Note: the PDK is modified. The flow below ran on IHP SG13G2 with a modified .lib file, in which the cells' delays, pin capacitances and power were randomly rescaled. The results are therefore not those of the original IHP SG13G2. The other PDK files (.lef, .gds, wire RC) are unchanged.

**config.mk**
```make
export PLATFORM = ihp-sg13g2
export DESIGN_NAME = fetch_unit
export DESIGN_NICKNAME = d
export VERILOG_FILES = /design/src/rtl/fetch_pkg.sv /design/src/rtl/pc_register.sv /design/src/rtl/fetch_unit.sv
export SDC_FILE = /design/constraint.sdc
export NUM_CORES = 1
export LEC_CHECK = 0
export ABC_AREA = 1
export BUFFER_PORTS_ARGS = -buffer_cell sg13g2_buf_2
export CORE_ASPECT_RATIO = 0.7
export CORE_MARGIN = 35
export CORE_UTILIZATION = 35
export CTS_BUF_LIST = sg13g2_buf_4
export DETAILED_ROUTE_END_ITERATION = 6
export LIB_FILES = /design/modified/sg13g2_stdcell_typ_1p20V_25C.lib
export PLACE_DENSITY = 0.52
export REMOVE_ABC_BUFFERS = 1
export SLEW_MARGIN = 20
export SYNTH_ARGS = -nofsm -noshare
export SYNTH_HDL_FRONTEND = slang
export SYNTH_SLANG_ARGS = --single-unit
```
**constraint.sdc**
```tcl
create_clock -name clk -period 3.65 [get_ports clk]
set_input_delay 0.1825 -clock clk [delete_from_list [all_inputs] [get_ports clk]]
set_output_delay 0.1825 -clock clk [all_outputs]
set_load 0.02 [all_outputs]
```
**src/rtl/fetch_pkg.sv**
```systemverilog
// Shared types and constants for the instruction fetch stage.
package fetch_pkg;

  typedef enum logic [1:0] {
    StFetch = 2'd0,
    StHold  = 2'd1,
    StDrop  = 2'd2
  } fetch_state_e;

  localparam logic [31:0] NOP_DEFAULT = 32'h0000_0013;

endpackage

```
**src/rtl/pc_register.sv**
```systemverilog
// Fetch program counter with load enable and synchronous reset.
module pc_register #(
  parameter int unsigned      WIDTH    = 32,
  parameter logic [WIDTH-1:0] RESET_PC = '0
) (
  input  logic             clk,
  input  logic             rst,
  input  logic             en,
  input  logic [WIDTH-1:0] d,
  output logic [WIDTH-1:0] q
);

  always_ff @(posedge clk) begin
    if (rst) begin
      q <= RESET_PC;
    end else if (en) begin
      q <= d;
    end
  end

endmodule

```
**src/rtl/fetch_unit.sv**
```systemverilog
// Fetch stage: issues one outstanding imem request at a time, buffers a returned instruction
// while decode is stalled and squashes the stale request that is in flight across a redirect.
module fetch_unit
  import fetch_pkg::*;
#(
  parameter int unsigned      WIDTH     = 32,
  parameter logic [WIDTH-1:0] RESET_PC  = '0,
  parameter logic [WIDTH-1:0] NOP_INSTR = WIDTH'(NOP_DEFAULT)
) (
  input  logic             clk,
  input  logic             rst,
  input  logic             PCSrcE,
  input  logic [WIDTH-1:0] PCTargetE,
  input  logic             FlushD,
  input  logic             StallD,
  output logic             imem_req,
  output logic [WIDTH-1:0] imem_addr,
  input  logic [WIDTH-1:0] imem_rdata,
  input  logic             imem_ack,
  output logic [WIDTH-1:0] InstrD,
  output logic [WIDTH-1:0] PCD,
  output logic [WIDTH-1:0] PCPlus4D,
  output logic             ValidD,
  output logic             FetchBusy
);

  localparam logic [WIDTH-1:0] Four = WIDTH'(4);

  fetch_state_e     state_q, state_d;
  logic [WIDTH-1:0] pcf;
  logic             pc_en;
  logic [WIDTH-1:0] pc_next;

  logic             d_load, d_bubble;
  logic [WIDTH-1:0] load_instr, load_pc;
  logic             buf_load, drop_load;

  logic [WIDTH-1:0] buf_instr_q, buf_pc_q, drop_addr_q;
  logic [WIDTH-1:0] instr_q, pcd_q, pcp4_q;
  logic             valid_q;

  pc_register #(
    .WIDTH    (WIDTH),
    .RESET_PC (RESET_PC)
  ) u_pc_register (
    .clk (clk),
    .rst (rst),
    .en  (pc_en),
    .d   (pc_next),
    .q   (pcf)
  );

  always_ff @(posedge clk) begin
    if (rst) begin
      state_q <= StFetch;
    end else begin
      state_q <= state_d;
    end
  end

  always_comb begin
    state_d    = state_q;
    pc_en      = 1'b0;
    pc_next    = pcf + Four;
    d_load     = 1'b0;
    d_bubble   = 1'b0;
    load_instr = imem_rdata;
    load_pc    = pcf;
    buf_load   = 1'b0;
    drop_load  = 1'b0;

    if (PCSrcE) begin
      pc_en    = 1'b1;
      pc_next  = PCTargetE;
      d_bubble = 1'b1;
      case (state_q)
        StFetch: begin
          if (!imem_ack) begin
            state_d   = StDrop;
            drop_load = 1'b1;
          end
        end
        StHold:  state_d = StFetch;
        StDrop:  if (imem_ack) state_d = StFetch;
        default: state_d = StFetch;
      endcase
    end else if (FlushD) begin
      // A returned instruction is dropped and PCF stays put, so it is refetched.
      d_bubble = 1'b1;
      case (state_q)
        StFetch: state_d = StFetch;
        StHold:  state_d = StFetch;
        StDrop:  if (imem_ack) state_d = StFetch;
        default: state_d = StFetch;
      endcase
    end else begin
      case (state_q)
        StFetch: begin
          if (imem_ack) begin
            pc_en = 1'b1;
            if (StallD) begin
              buf_load = 1'b1;
              state_d  = StHold;
            end else begin
              d_load = 1'b1;
            end
          end else if (!StallD) begin
            d_bubble = 1'b1;
          end
        end
        StHold: begin
          if (!StallD) begin
            d_load     = 1'b1;
            load_instr = buf_instr_q;
            load_pc    = buf_pc_q;
            state_d    = StFetch;
          end
        end
        StDrop: begin
          if (imem_ack) state_d = StFetch;
          if (!StallD) d_bubble = 1'b1;
        end
        default: state_d = StFetch;
      endcase
    end
  end

  always_comb begin
    imem_req  = !rst && (state_q != StHold);
    imem_addr = (state_q == StDrop) ? drop_addr_q : pcf;
    FetchBusy = (state_q == StDrop) || ((state_q == StFetch) && !imem_ack);
  end

  always_ff @(posedge clk) begin
    if (rst) begin
      instr_q     <= NOP_INSTR;
      pcd_q       <= '0;
      pcp4_q      <= '0;
      valid_q     <= 1'b0;
      buf_instr_q <= '0;
      buf_pc_q    <= '0;
      drop_addr_q <= '0;
    end else begin
      if (d_bubble) begin
        instr_q <= NOP_INSTR;
        valid_q <= 1'b0;
      end else if (d_load) begin
        instr_q <= load_instr;
        pcd_q   <= load_pc;
        pcp4_q  <= load_pc + Four;
        valid_q <= 1'b1;
      end
      if (buf_load) begin
        buf_instr_q <= imem_rdata;
        buf_pc_q    <= pcf;
      end
      if (drop_load) begin
        drop_addr_q <= pcf;
      end
    end
  end

  assign InstrD   = instr_q;
  assign PCD      = pcd_q;
  assign PCPlus4D = pcp4_q;
  assign ValidD   = valid_q;

endmodule

```
**ihp-sg13g2_excerpts/config.mk**
```make
# Excerpt of ihp-sg13g2/config.mk
# A value set with ?= is a default, which the design's own settings replace.
export DONT_USE_CELLS += \
sg13g2_lgcp_1 \
sg13g2_sighold \
sg13g2_slgcp_1 \
sg13g2_dfrbp_2
export IO_PLACER_V ?= Metal2
export IO_PLACER_H ?= Metal3
export MIN_ROUTING_LAYER    ?= Metal2
export MAX_ROUTING_LAYER    ?= Metal5
```
**ihp-sg13g2_excerpts/tech.lef**
```lef
# Excerpt of ihp-sg13g2/lef/sg13g2_tech.lef
LAYER Metal1
  TYPE ROUTING ;
  DIRECTION HORIZONTAL ;
  PITCH 0.42 ;
  WIDTH 0.16 ;
END Metal1
LAYER Metal2
  TYPE ROUTING ;
  DIRECTION VERTICAL ;
  PITCH 0.48 ;
  WIDTH 0.20 ;
END Metal2
LAYER Metal3
  TYPE ROUTING ;
  DIRECTION HORIZONTAL ;
  PITCH 0.42 ;
  WIDTH 0.20 ;
END Metal3
LAYER Metal4
  TYPE ROUTING ;
  DIRECTION VERTICAL ;
  PITCH 0.48 ;
  WIDTH 0.20 ;
END Metal4
LAYER Metal5
  TYPE ROUTING ;
  DIRECTION HORIZONTAL ;
  PITCH 0.42 ;
  WIDTH 0.20 ;
END Metal5
# Excerpt of ihp-sg13g2/lef/sg13g2_stdcell.lef
SITE CoreSite
  CLASS CORE ;
  SIZE 0.48 BY 3.78 ;
END CoreSite
```
**ihp-sg13g2_excerpts/setRC.tcl**
```tcl
# Excerpt of ihp-sg13g2/setRC.tcl
# Resistance in kohm and capacitance in pF, per um of wire. Final timing uses extracted values instead.
set_layer_rc -layer Metal2 -resistance 2.53519E-03 -capacitance 1.69121E-04
set_layer_rc -layer Metal3 -resistance 1.54329E-03 -capacitance 1.82832E-04
set_layer_rc -layer Metal4 -resistance 6.31424E-04 -capacitance 1.66454E-04
set_layer_rc -layer Metal5 -resistance 6.84051E-04 -capacitance 8.57431E-05
set_wire_rc -signal -resistance 2.07259E-03 -capacitance 1.73072E-04
set_wire_rc -clock -resistance 2.48603E-03 -capacitance 1.44812E-04
```
**ihp-sg13g2_excerpts/modified/cells.lib**
```liberty
/* modified .lib: these are not the original PDK's values */
/* An excerpt, not the whole library; the values are the modified ones that the flow read. Cells:
   for some kinds of gate, the type with the most instances after synthesis of run 1. It also covers
   part of the worst setup path after synthesis of run 1. Some of that path's arcs have their delay
   table, with only the index points near the path's slews and loads. Of an arc's conditions, only
   those that set its delay on the path are kept. Further tables are examples, with their first few
   index points only. Everything else is left out. */
/* /design/modified/sg13g2_stdcell_typ_1p20V_25C.lib (modified) */
library (sg13g2_stdcell_typ_1p20V_25C) {
  delay_model : table_lookup;
  capacitive_load_unit (1,pf);
  leakage_power_unit : "1pW";
  time_unit : "1ns";
  voltage_unit : "1V";
  nom_voltage : 1.2;
  power_lut_template (POWER_7x7ds1) {
    variable_1 : input_transition_time;
    variable_2 : total_output_net_capacitance;
  }
  lu_table_template (TIMING_DELAY_7x7ds1) {
    variable_1 : input_net_transition;
    variable_2 : total_output_net_capacitance;
  }
  power_lut_template (passive_POWER_7x1ds1) {
    variable_1 : input_transition_time;
  }
  cell (sg13g2_a21oi_1) {
    area : 9.072;
    cell_leakage_power : 58.3833;
    pin (Y) {
      direction : "output";
      function : "!((A1*A2)+B1)";
      max_capacitance : 0.3;
      timing () {
        related_pin : "A1";
        timing_sense : negative_unate;
        timing_type : combinational;
        cell_rise (TIMING_DELAY_7x7ds1) {
          index_1 ("0.0186, 0.0966");
          index_2 ("0.001, 0.0234, 0.039");
          values ( \
            "0.0243933, 0.0929256, 0.139743", \
            "0.0377769, 0.109804, 0.156842" \
          );
        }
      }
      internal_power () {
        related_pin : "B1";
        rise_power (POWER_7x7ds1) {
          index_1 ("0.0186, 0.0966, 0.174");
          index_2 ("0.001, 0.0234, 0.039");
          values ( \
            "0.00125672, 0.00150747, 0.00148434", \
            "0.00122341, 0.00136801, 0.00139492", \
            "0.00130971, 0.00132511, 0.00135845" \
          );
        }
      }
    }
    pin (A1) {
      direction : "input";
      capacitance : 0.00364684;
    }
    pin (A2) {
      direction : "input";
      capacitance : 0.00368988;
    }
    pin (B1) {
      direction : "input";
      capacitance : 0.00348273;
    }
  }
  cell (sg13g2_buf_1) {
    area : 7.2576;
    cell_leakage_power : 59.5712;
    pin (X) {
      direction : "output";
      function : "A";
      max_capacitance : 0.3;
    }
    pin (A) {
      direction : "input";
      capacitance : 0.00289714;
    }
  }
  cell (sg13g2_buf_4) {
    area : 14.5152;
    pin (X) {
      direction : "output";
      function : "A";
      max_capacitance : 1.2;
      timing () {
        related_pin : "A";
        timing_sense : positive_unate;
        timing_type : combinational;
        cell_fall (TIMING_DELAY_7x7ds1) {
          index_1 ("0.0186, 0.0966");
          index_2 ("0.001, 0.0936");
          values ( \
            "0.0412134, 0.0835864", \
            "0.0658978, 0.108936" \
          );
        }
      }
    }
    pin (A) {
      direction : "input";
      capacitance : 0.00473875;
    }
  }
  cell (sg13g2_dfrbpq_1) {
    area : 48.9888;
    cell_leakage_power : 326.73;
    pin (Q) {
      direction : "output";
      function : "IQ";
      max_capacitance : 0.3;
      timing () {
        related_pin : "CLK";
        timing_sense : non_unate;
        timing_type : rising_edge;
        cell_rise (TIMING_DELAY_7x7ds1) {
          index_1 ("0.0186, 0.0966, 0.174");
          index_2 ("0.001, 0.0234");
          values ( \
            "0.132865, 0.188323", \
            "0.164801, 0.220747", \
            "0.186619, 0.242462" \
          );
        }
      }
    }
    pin (CLK) {
      direction : "input";
      capacitance : 0.00326822;
      internal_power () {
        rise_power (passive_POWER_7x1ds1) {
          index_1 ("0.0186, 0.0966, 0.174");
          values ( \
            "0.00629668, 0.00607648, 0.00609153" \
          );
        }
      }
    }
    pin (D) {
      direction : "input";
      capacitance : 0.00167515;
    }
    pin (RESET_B) {
      direction : "input";
      capacitance : 0.00600226;
    }
    ff (IQ,IQN) {
      clear : "RESET_B'";
      clocked_on : "CLK";
      next_state : "D";
    }
  }
  cell (sg13g2_inv_1) {
    area : 5.4432;
    cell_leakage_power : 56.7029;
    pin (Y) {
      direction : "output";
      function : "!(A)";
      max_capacitance : 0.3;
    }
    pin (A) {
      direction : "input";
      capacitance : 0.00246601;
    }
  }
  cell (sg13g2_inv_4) {
    area : 10.8864;
    pin (Y) {
      direction : "output";
      function : "!(A)";
      max_capacitance : 1.2;
      timing () {
        related_pin : "A";
        timing_sense : negative_unate;
        timing_type : combinational;
        cell_rise (TIMING_DELAY_7x7ds1) {
          index_1 ("0.0186, 0.0966, 0.174");
          index_2 ("0.001, 0.0936");
          values ( \
            "0.0153732, 0.0776568", \
            "0.0285807, 0.116678", \
            "0.0349332, 0.147513" \
          );
        }
      }
    }
    pin (A) {
      direction : "input";
      capacitance : 0.00965015;
    }
  }
  cell (sg13g2_nand2_1) {
    area : 7.2576;
    cell_leakage_power : 64.184;
    pin (Y) {
      direction : "output";
      function : "!(A*B)";
      max_capacitance : 0.3;
      timing () {
        related_pin : "A";
        timing_sense : negative_unate;
        timing_type : combinational;
        cell_fall (TIMING_DELAY_7x7ds1) {
          index_1 ("0.0186, 0.0966, 0.174");
          index_2 ("0.001, 0.0234");
          values ( \
            "0.0192956, 0.0794509", \
            "0.033876, 0.105983", \
            "0.0420945, 0.128767" \
          );
        }
      }
    }
    pin (A) {
      direction : "input";
      capacitance : 0.00279935;
    }
    pin (B) {
      direction : "input";
      capacitance : 0.00288878;
    }
  }
  cell (sg13g2_nor2_1) {
    area : 7.2576;
    cell_leakage_power : 38.974;
    pin (Y) {
      direction : "output";
      function : "!(A+B)";
      max_capacitance : 0.3;
    }
    pin (A) {
      direction : "input";
      capacitance : 0.00316231;
    }
    pin (B) {
      direction : "input";
      capacitance : 0.00303582;
    }
  }
  cell (sg13g2_nor2_2) {
    area : 10.8864;
    pin (Y) {
      direction : "output";
      function : "!(A+B)";
      max_capacitance : 0.3;
      timing () {
        related_pin : "A";
        timing_sense : negative_unate;
        timing_type : combinational;
        cell_rise (TIMING_DELAY_7x7ds1) {
          index_1 ("0.0186, 0.0966");
          index_2 ("0.0234, 0.039");
          values ( \
            "0.0945207, 0.134888", \
            "0.121839, 0.162915" \
          );
        }
      }
    }
    pin (A) {
      direction : "input";
      capacitance : 0.00603545;
    }
    pin (B) {
      direction : "input";
      capacitance : 0.00582849;
    }
  }
  cell (sg13g2_o21ai_1) {
    area : 9.072;
    cell_leakage_power : 59.5208;
    pin (Y) {
      direction : "output";
      function : "!((A1+A2)*B1)";
      max_capacitance : 0.3;
      timing () {
        related_pin : "B1";
        timing_sense : negative_unate;
        timing_type : combinational;
        when : "(!A1 * A2)";
        cell_rise (TIMING_DELAY_7x7ds1) {
          index_1 ("0.0186, 0.0966, 0.174");
          index_2 ("0.001, 0.0234, 0.039");
          values ( \
            "0.0172995, 0.0685496, 0.10306", \
            "0.0329947, 0.097189, 0.132449", \
            "0.0412581, 0.121077, 0.159226" \
          );
        }
      }
      internal_power () {
        related_pin : "B1";
        rise_power (POWER_7x7ds1) {
          index_1 ("0.0186, 0.0966");
          index_2 ("0.001, 0.0234");
          values ( \
            "0.000845809, 0.0011023", \
            "0.000769212, 0.00098442" \
          );
        }
      }
    }
    pin (A1) {
      direction : "input";
      capacitance : 0.0032704;
    }
    pin (A2) {
      direction : "input";
      capacitance : 0.00324038;
    }
    pin (B1) {
      direction : "input";
      capacitance : 0.00311334;
    }
  }
  cell (sg13g2_tiehi) {
    area : 7.2576;
    cell_leakage_power : 40.6463;
    pin (L_HI) {
      direction : "output";
      function : "1";
    }
  }
  cell (sg13g2_xnor2_1) {
    area : 14.5152;
    cell_leakage_power : 126.599;
    pin (Y) {
      direction : "output";
      function : "!(A^B)";
      max_capacitance : 0.3;
      timing () {
        related_pin : "B";
        timing_sense : positive_unate;
        timing_type : combinational;
        when : "A";
        cell_fall (TIMING_DELAY_7x7ds1) {
          index_1 ("0.0186, 0.0966");
          index_2 ("0.001, 0.0234");
          values ( \
            "0.0374087, 0.0848588", \
            "0.0540582, 0.102763" \
          );
        }
      }
    }
    pin (A) {
      direction : "input";
      capacitance : 0.0069148;
    }
    pin (B) {
      direction : "input";
      capacitance : 0.00625862;
    }
  }
}
```
# results with the modified .lib
# Yosys cells after proc, flatten, opt, wreduce, memory -nomap -nowiden
# Index checks and enable logic that the tools add are counted.
[word_totals]
word_cells = 69
inputBits = 70
ff_bits = 227
out_inout_bits = 131
[op_classes]
n_addsub = 2
n_reduce_logical = 9
eq_ne = 7
mux = 41
bitwise = 1
[ops]
columns = ["operator", "count"]
rows = [
  ["$mux 32", 10],
  ["$add 32x3->32 const B", 2],
  ["$mux 1", 19],
  ["$mux 2", 8],
  ["$ne 4x4->1 const B", 3],
  ["$pmux 2 s3", 1],
  ["$pmux 1 s2", 2],
  ["$pmux 2 s2", 1],
  ["$reduce_and 4->1", 1],
  ["$ne 3x3->1 const B", 1],
  ["$eq 2x1->1 const B", 1],
  ["$eq 2x2->1 const B", 1],
  ["$logic_and 1x1->1", 2],
  ["$logic_not 1->1", 2],
  ["$logic_not 2->1", 1],
  ["$ne 2x1->1 const B", 1],
  ["$reduce_and 2->1", 1],
  ["$reduce_or 2->1", 1],
  ["$logic_or 1x1->1", 1],
  ["$not 1->1", 1],
]

# Depth between registers and ports, before layout
# Gate-level depths: netlist of run 1.
[depth]
depth_word = 7
mapped_depth = 26
ltp_nobuf = 26

# By module
# From an unflattened synthesis of run 1, not the netlist that was laid out.
[hier_totals]
cells_unflattened = 1393
area_unflattened_um2 = 20793.0
[modules_own_cells]
columns = ["mod", "n_inst", "seq_area_each_um2", "area_per_inst_um2", "cells_per_inst"]
rows = [
  ["fetch_unit", 1, 9454.8, 18289.2, 1253],
  ["pc_register", 1, 1567.6, 2503.9, 140],
]

# Least setup slack after synthesis of run 1
# No wires, ideal clock.
[synth_timing]
kind = "input port to flip-flop"
start = "in PCSrcE"
end = "reg pcp4_q[31], in the netlist PCPlus4D[31]"
arrival_ns = 1.600
required_time_ns = 3.551
path_slack_ns = 1.951
cell_stages = 23
setup_time_ns = 0.099
path_buffers = 5
path_cell_list = "nor2_2 > nand3_1 > buf_4 > inv_4 > buf_4 > nand2_1 > o21ai_1 > nand4_1 > buf_2 > a21oi_2 > nand4_1 > buf_2 > a21oi_2 > nand4_1 > a21oi_2 > nand4_1 > a21oi_2 > nand4_1 > buf_2 > nor3_2 > nand3_1 > xnor2_1 > a21oi_1"
[synth_via]
elab_chain_len = 3
elab_cells_between_ends = 6
cone_classes = "1 x add/sub; 3 x mux; 1 x bitwise; 1 x reduce/logical"
[synth_lines]
columns = ["element", "line", "source"]
rows = [
  ["start, declared", "fetch_unit.sv:12", "input logic PCSrcE,"],
  ["parallel branches: the longest is 3 deep, another holds $add 32x3->32", "-", ""],
  ["end signal, assigned", "fetch_unit.sv:150", "pcp4_q <= load_pc + Four;"],
  ["end, declared", "fetch_unit.sv:39", "logic [WIDTH-1:0] instr_q, pcd_q, pcp4_q;"],
]
# Parallel ways; which one is timed is not known.
# A chain may end at the register's enable or synchronous reset.

# Final worst setup path of run 1
[layout_timing]
start = "reg state_q[0]"
end = "reg pcp4_q[31], in the netlist PCPlus4D[31]"
[layout_via]
elab_chain_len = 6
elab_cells_between_ends = 15
cone_classes = "1 x add/sub; 2 x eq/ne; 9 x mux; 1 x bitwise; 2 x reduce/logical"
[layout_lines]
columns = ["element", "line", "source"]
rows = [
  ["start, declared", "fetch_unit.sv:29", "fetch_state_e state_q, state_d;"],
  ["start signal, assigned", "fetch_unit.sv:55", "state_q <= StFetch;"],
  ["start signal, assigned", "fetch_unit.sv:57", "state_q <= state_d;"],
  ["parallel branches: the longest is 6 deep, another holds $add 32x3->32", "-", ""],
]
# Parallel ways; which one is timed is not known.

# Cells and area after synthesis of run 1, for the excerpt's cell types
[synth_cells_by_type]
columns = ["lib_cell", "count", "total_area_um2"]
rows = [
  ["a21oi_1", 302, 2739.7],
  ["o21ai_1", 232, 2104.7],
  ["dfrbpq_1", 225, 11022.5],
  ["nand2_1", 116, 841.9],
  ["inv_1", 107, 582.4],
  ["buf_1", 99, 718.5],
  ["nor2_1", 45, 326.6],
  ["xnor2_1", 22, 319.3],
  ["nor2_2", 13, 141.5],
  ["buf_4", 2, 29.0],
  ["inv_4", 1, 10.9],
  ["tiehi", 1, 7.3],
  ["other types (15)", 108, 1204.7],
  ["total", 1273, 20049.1],
]

# Cell delays on the worst setup path before layout of run 1
# No wires, ideal clock.
[synth_launch]
kind = "input port to flip-flop"
port_arrival_ns = 0.1825
[synth_arcs]
columns = ["lib_cell", "pins", "edge_in_out", "input_slew_ns", "load_cap_pF", "arc_delay_ns", "out_arrival_ns"]
rows = [
  ["nor2_2", "A -> Y", "fall -> rise", 0.0000, 0.0276, 0.0990, 0.2815],
  ["nand3_1", "C -> Y", "rise -> fall", 0.1149, 0.0045, 0.0701, 0.3515],
  ["buf_4", "A -> X", "fall -> fall", 0.0459, 0.0206, 0.0589, 0.4104],
  ["inv_4", "A -> Y", "fall -> rise", 0.0208, 0.0169, 0.0266, 0.4370],
  ["buf_4", "A -> X", "rise -> rise", 0.0232, 0.0308, 0.0645, 0.5014],
  ["nand2_1", "A -> Y", "rise -> fall", 0.0314, 0.0030, 0.0273, 0.5288],
  ["o21ai_1", "B1 -> Y", "fall -> rise", 0.0207, 0.0055, 0.0281, 0.5569],
  ["nand4_1", "B -> Y", "rise -> fall", 0.0607, 0.0033, 0.0664, 0.6233],
  ["buf_2", "A -> X", "fall -> fall", 0.0511, 0.0186, 0.0660, 0.6893],
  ["a21oi_2", "B1 -> Y", "fall -> rise", 0.0277, 0.0091, 0.0352, 0.7245],
  ["nand4_1", "A -> Y", "rise -> fall", 0.0341, 0.0033, 0.0518, 0.7762],
  ["buf_2", "A -> X", "fall -> fall", 0.0530, 0.0186, 0.0666, 0.8429],
  ["a21oi_2", "B1 -> Y", "fall -> rise", 0.0278, 0.0091, 0.0352, 0.8781],
  ["nand4_1", "A -> Y", "rise -> fall", 0.0341, 0.0157, 0.1157, 0.9938],
  ["a21oi_2", "B1 -> Y", "fall -> rise", 0.1332, 0.0155, 0.0637, 1.0575],
  ["nand4_1", "A -> Y", "rise -> fall", 0.0547, 0.0158, 0.1215, 1.1790],
  ["a21oi_2", "B1 -> Y", "fall -> rise", 0.1329, 0.0091, 0.0523, 1.2314],
  ["nand4_1", "A -> Y", "rise -> fall", 0.0420, 0.0033, 0.0535, 1.2848],
  ["buf_2", "A -> X", "fall -> fall", 0.0530, 0.0181, 0.0661, 1.3510],
  ["nor3_2", "C -> Y", "fall -> rise", 0.0273, 0.0149, 0.0998, 1.4508],
  ["nand3_1", "A -> Y", "rise -> fall", 0.1161, 0.0062, 0.0698, 1.5206],
  ["xnor2_1", "B -> Y", "fall -> fall", 0.0577, 0.0037, 0.0515, 1.5721],
  ["a21oi_1", "A1 -> Y", "fall -> rise", 0.0253, 0.0017, 0.0276, 1.5997],
]
[synth_path_end]
arrival_ns = 1.5997
required_time_ns = 3.5506
path_slack_ns = 1.9509

# results with the modified .lib
==> flow_summary.ini, run 1 <==
[run_status]
status = complete, no violations

[worst_setup_path]
worstPathMaxFanout = 8
crit_type = flip-flop to flip-flop
path_depth = 21
critPathSlowestCell = nand4_1
path_cells = inv_1, nor2_2, nand3_1, buf_1, nand2_1, nand2_2, nand3_1, a21oi_2, nand4_1, a21oi_2, nand4_1, a21oi_2, nand4_1, a21oi_2, nand4_1, a21oi_2, nand4_1, nor3_2, nand3_1, xnor2_1, a21oi_1
critPathLaunchType = flip-flop
slowest_delay_ns = 0.21
crit_buf_inv = 2
worstPathArrival_ns = 2.56
cp.required_ns = 3.81
endpoint_kind = flip-flop
crit_family = simple AND/OR/NAND/NOR gates
r2r_cells = 21

[yosys]
synth_comb_area_leader = compound AO/OA/AOI/OAI gates
ys_seq_area_share_pct = 55.0
syn_avg_cell_area_um2 = 15.7
synth_compound_area_share_pct = 26.5
synthCells = 1273
synth_warnings = 1
synth_mux_area_share_pct = 0
synth-simple-area-share_pct = 9.54
synth_area_leader_cell = dfrbpq_1
ys_seq_elements = 225
synth.distinct_cells = 27
synth_top_area_share_pct = 55.0
syn_area_mm2 = 0.0200
synth_xor_area_share_pct = 1.59
synthTopCellsByArea = dfrbpq_1 55%, a21oi_1 14%, o21ai_1 10%

[die]
num_io_pins = 201
initial_utilization_pct = 35.7
dieHeight_um = 270
die-area_mm2 = 0.0962
core_mm2 = 0.0561
rows = 52
fp.dieW_um = 356
taps = 0

[global_route]
grt_first_pass_wirelength_um = 72600
gr-usage-all-layers_pct = 6.49
antenna_found_initial = 0
grt_max_degree = 9
grt_remaining_overflow = 0
grt_pass1_vias = 10500

[route]
drt_wl_total_um = 49000
first_iter_violations = 332
ant_nets = 0
vias = 9795
avgRoutedWirePerCell_um = 27.2
vias_per_cell = 5.44
drtPass1Iterations = 4
drc_errors = 0

[sta]
tightest_slew_ns = 0.414
period_needed_ns = 2.40
fin_skew_ns = 0.0149
post-route-period-util_pct = 65.8
final_hold_viol_count = 0
fmax_mhz = 417
final-max-slew-violation-count = 0
slew_headroom_pct = 83.5
final-setup-viol-count = 0
fin_ws_ns = 1.25
drv_fanout = 0
rsz0062_at_grt = no

[placement]
gp_congestion = 0.531
io_buffers = 200
dp_hpwl_um = 40000
pre_cts_slack_ns = 1.16

[cts]
root_buffer = buf_4
cts.sinks = 225
cts_made_buffers = 45
cts.clk_slew.worst_paths_ns = 0.04
htreeDepth = 3
clkLatencyLatePin_ns = 0.26
clockBufferDepth = 3
cts_tree = built
cts_resized = 0
postCtsSetupBuffers = 0

[power_and_ir_drop]
power_leakage_nw = 1400
power.density_mw_per_mm2 = 138
finalPower_mw = 3.39
irDropWorstVdd_mv = 2.08

[cells_and_area]
area_growth_pct = 22.5
diodes = 0
drive_above_1_share_pct = 16.5
final_cell_mix = 302 x a21oi_1, 232 x o21ai_1, 225 x dfrbpq_1, 225 x tiehi, 200 x buf_2
fin_nets = 1849
layout_commonest_cell = a21oi_1

[worst_hold_path]
worstHoldPathType = primary input to flip-flop
hold_depth = 3

[flow_run]
max_cap_viol_count = 0
## registers in the layout, summed over array words and instances (netlist names)
signal and cells:
state_q 2, u_pc_register.q 32, InstrD 32, PCD 32
ValidD 1, buf_instr_q 32, buf_pc_q 32, PCPlus4D 30
drop_addr_q 32
## final cells by class
| cell class | count | area (µm²) |
|---|---|---|
| clock buffer | 49 | 711 |
| fill | 3559 | 31600 |
| timing repair buffer | 342 | 2850 |
| multi-input combinational | 823 | 7550 |
| tie | 225 | 1630 |
| clock inverter | 19 | 120 |
| sequential | 225 | 11000 |
| inverter | 117 | 670 |
## worst paths after layout
check	endpoint	slack, ns	startpoint
worst max-delay path	PCPlus4D[31]$_SDFFE_PP0P_	1.25	state_q[0]$_SDFFE_PP0P_
worst min register to register	InstrD[6]$_SDFFE_PP0P_	0.23	InstrD[6]$_SDFFE_PP0P_
worst min-delay path	u_pc_register.q[4]$_SDFFE_PP0P_	0.05	PCTargetE[4]
worst max register to register	PCPlus4D[31]$_SDFFE_PP0P_	1.25	state_q[0]$_SDFFE_PP0P_
## power breakdown
group,internal [mW],switching (mW),total [mW]
combinational,0.0805,0.317,0.398
clock,0.294,0.692,0.987
sequential,1.97,0.0351,2.00
total,2.34,1.04,3.39
## metrics by stage
step | utilization, % | setup TNS, ns | hold WS, ns | cells | area [µm²]
4_1_cts | 43.7 | 0 | 0.00494 | 1799 | 24500
2_1_floorplan | - | -43.52 | 0.219 | 1390 | 20900
3_3_place_gp | 42.2 | 0 | 0.221 | 1731 | 23700
5_1_grt | 43.7 | 0 | 0.00911 | 1800 | 24600
3_5_place_dp | 42.2 | 0 | 0.222 | 1731 | 23700
6_report | 43.7 | 0 | 0.0469 | 1800 | 24600
## worst register-to-register path: stages (launching register included)
cell,delay (ns)
dfrbpq_1,0.16
inv_1,0.05
nor2_2,0.06
nand3_1,0.04
buf_1,0.14
nand2_1,0.06
nand2_2,0.04
nand3_1,0.13
a21oi_2,0.07
nand4_1,0.18
a21oi_2,0.07
nand4_1,0.18
a21oi_2,0.07
nand4_1,0.15
a21oi_2,0.08
nand4_1,0.18
a21oi_2,0.06
nand4_1,0.21
nor3_2,0.19
nand3_1,0.09
xnor2_1,0.06
a21oi_1,0.03
## cell usage after synthesis (all sizes together)
cell / number
xnor2: 22
a21o: 2
nor2: 58
inv: 117
dfrbpq: 225
a221oi: 24
a22oi: 1
o21ai: 232
nand3b: 2
nor3: 5
nor4: 1
nand4: 12
a21oi: 308
tiehi: 1
nand2b: 5
buf: 107
nand3: 24
nand2: 127
## per-layer routing
layer | vias up | track usage [%] | wire (µm)
Metal5 | - | 0 | 0
Metal4 | 0 | 0 | 352
Metal3 | 67 | 11.9 | 24400
Metal2 | 4393 | 14.2 | 24200
Metal1 | 5335 | - | -
## logic make-up after synthesis
group | Yosys count
AOI/OAI and AO/OA | 567
and+or+nand+nor | 234
DFF | 225
buffers and inverters | 224
xor gates and xnor gates | 22
other | 1
## repair_timing
action | in CTS | in global routing
endpoints found under the hold margin | 0 | 1
hold buffers | 0 | 1
endpoints found under the setup margin | 0 | 0
(Power assumes the default switching activity.)
==> run 2, diff against run 1 <==
--- a/config.mk
+++ b/config.mk
@@ -5,7 +5,7 @@
 export SDC_FILE = /design/constraint.sdc
 export NUM_CORES = 1
 export LEC_CHECK = 0
-export ABC_AREA = 1
+export ABC_AREA = 0
 export BUFFER_PORTS_ARGS = -buffer_cell sg13g2_buf_2
 export CORE_ASPECT_RATIO = 0.7
 export CORE_MARGIN = 35
@@ -13,7 +13,7 @@
 export CTS_BUF_LIST = sg13g2_buf_4
 export DETAILED_ROUTE_END_ITERATION = 6
 export LIB_FILES = /design/modified/sg13g2_stdcell_typ_1p20V_25C.lib
-export PLACE_DENSITY = 0.52
+export PLACE_DENSITY = 0.51
 export REMOVE_ABC_BUFFERS = 1
 export SLEW_MARGIN = 20
 export SYNTH_ARGS = -nofsm -noshare
==> constraint.sdc (replaced) <==
create_clock -name clk -period 2.5 [get_ports clk]
set_input_delay 0.125 -clock clk [delete_from_list [all_inputs] [get_ports clk]]
set_output_delay 0.125 -clock clk [all_outputs]
set_load 0.02 [all_outputs]
# results with the modified .lib
==> run 2 against run 1 <==
Effect of this change:
- clock power grew 51%
- clock-buffer cell count is the same
- final area grew 8.8%
- final cell count grew 9.3%
- critical path depth shrank 15
- first-iteration DRC count grew 47%
- non-clock buffer count grew 60
- via count grew 9.5%
- largest cell class unchanged
- highest routed layer unchanged
==> flow_summary.ini, run 2 <==
[worst_setup_path]
r2r-start = state_q[1]$_SDFFE_PP0P_
critPathSlowestCell = nor2_1
critPathLaunchType = flip-flop
worstPathArrival_ns = 1.61
critical_path.startpoint = state_q[0]$_SDFFE_PP0P_
crit_type = flip-flop to primary output
slowest_delay_ns = 0.44
cp.required_ns = 2.38
cp-endpoint = imem_addr[13]
path_cells = buf_1, nor2_1, buf_1, buf_1, mux2_1, buf_2
crit_top_cell = buf_1
r2r_end = PCPlus4D[30]$_SDFFE_PP0P_
worstPathMaxFanout = 8
r2r_cells = 9
reg2reg_setup_slack_ns = 0.91
endpoint_kind = primary output

[power_and_ir_drop]
finalPower_mw = 4.83
power_leakage_nw = 1450
irDropWorstVdd_mv = 3.13
power.density_mw_per_mm2 = 181

[sta]
tightest_slew_ns = 0.553
drv_fanout = 0
rsz0062_at_grt = no
final-setup-viol-count = 0
post-route-period-util_pct = 69.3
fin_skew_ns = 0.0152
fmax_mhz = 577
final-max-slew-violation-count = 0
slew_headroom_pct = 78.0
period_needed_ns = 1.73
fin_tns_setup_ns = 0
final_hold_viol_count = 0

[placement]
gp_congestion = 0.495
postPlaceCellArea_mm2 = 0.0249
io_buffers = 200
dp_hpwl_um = 45100

[cts]
clkLatencyLatePin_ns = 0.26
cts.clk_slew.worst_paths_ns = 0.04
cts_tree = built
htreeDepth = 3
root_buffer = buf_4
cts_made_buffers = 46
postCtsSetupBuffers = 0
clockBufferDepth = 3
cts.sinks = 225

[yosys]
syn_avg_cell_area_um2 = 15.4
synth.distinct_cells = 34
synth_area_leader_cell = dfrbpq_1
synthCells = 1386
post-synth-top-count-cell = nand2_1
ys_seq_elements = 225
synth_top_area_share_pct = 51.5
synthFlopType = dfrbpq_1
ys_seq_area_share_pct = 51.5
syn_area_mm2 = 0.0214
synth_warnings = 1
synth_common_cells = 344 x nand2_1, 228 x a21oi_1, 225 x dfrbpq_1
synthTopCellsByArea = dfrbpq_1 52%, nand2_1 12%, a21oi_1 9.7%

[die]
taps = 0
rows = 53
fp.dieW_um = 365
initial_utilization_pct = 36.2
dieHeight_um = 277
die-area_mm2 = 0.101
core_mm2 = 0.0591
num_io_pins = 201

[worst_hold_path]
worstHoldStart = PCTargetE[6]
worstHoldPathType = primary input to flip-flop

[route]
drtPass1Iterations = 7
wl_metal2_um = 31600
ant_nets = 0
metal3_length_um = 24800
drc_errors = 0
first_iter_violations = 487
drt_wl_total_um = 57000
vias_per_cell = 5.45
vias = 10700
dr_wl_metal4_um = 530
avgRoutedWirePerCell_um = 29.0

[global_route]
grt_remaining_overflow = 0
grt_pass1_vias = 11300
grt_max_degree = 9
grt_first_pass_wirelength_um = 83900
gr-usage-all-layers_pct = 7.19
antenna_found_initial = 0

[cells_and_area]
stdcell_area_mm2 = 0.0267
drive_above_1_share_pct = 13.2
final_cell_mix = 344 x nand2_1, 228 x a21oi_1, 225 x dfrbpq_1, 225 x tiehi, 200 x buf_2
fill_cells = 3718
fin_nets = 2009
area_growth_pct = 25.0
utilization_pct = 45.2
layout_commonest_cell = nand2_1
diodes = 0

[flow_run]
max_cap_viol_count = 0

[run_status]
status = complete, no violations
==> run 2: metal layers <==
layer | global-route usage [%] | share of wire [%] | vias up
Metal5 | 0 | 0 | -
Metal1 | - | - | 5706
Metal2 | 17.7 | 56 | 4900
Metal4 | 0 | 0.93 | 0
Metal3 | 11.7 | 44 | 117
==> run 2: cells by family after synthesis <==
family          Yosys count  share of synthesized area, %
simple gates            657                          24.7
compound gates          287                          12.4
flops                   225                          51.5
buf+inv                 133                          4.94
xor+xnor                 42                          2.85
mux                      41                          3.48
other cells               1                        0.0339
==> run 2: worst min path at each step <==
stage,end,cells past startpoint
after floorplan,PCPlus4D[11]$_SDFFE_PP0P_,1
after global placement,drop_addr_q[11]$_SDFFE_PP0P_,2
after detailed placement,buf_instr_q[28]$_SDFFE_PP0P_,2
after CTS,u_pc_register.q[28]$_SDFFE_PP0P_,3
after global routing,u_pc_register.q[6]$_SDFFE_PP0P_,3
final,u_pc_register.q[6]$_SDFFE_PP0P_,3
==> run 2: cell type report <==
cell class                      instances  area (µm²)  share of cell area (%)
Sequential cell                       225       11000                    41.2
Multi-Input combinational cell       1027        9300                    34.8
Timing Repair Buffer                  402        3830                    14.3
Tie cell                              225        1630                    6.11
Clock buffer                           49         711                    2.66
Clock inverter                         27         161                   0.604
Inverter                               12        65.3                   0.244
==> run 2: power breakdown <==
group          internal, mW  switching [mW]
Clock                 0.437            1.06
Combinational         0.122           0.337
Sequential             2.83          0.0488
Total                  3.39            1.44
==> run 2: worst max-delay path, delay by kind of cell (launching register included) <==
| kind | cells | cell delay [ns] |
|---|---|---|
| flops | 1 | 0.21 |
| simple gates | 1 | 0.44 |
| mux | 1 | 0.16 |
| buf+inv | 4 | 0.54 |
==> run 2: what timing repair did <==
action	in CTS	in global routing
endpoints found under the hold margin	59	3
gates resized for setup	0	0
hold buffers	58	3
==> run 2: through the flow <==
step	setup WS (ns)	hold WS, ns	cells
global route	0.630	0.00465	1967
CTS	0.744	0.00548	1964
detailed placement	0.941	0.217	1830
floorplan	-0.208	0.163	1489
finish	0.767	0.0282	1967
global placement	1.01	0.214	1830
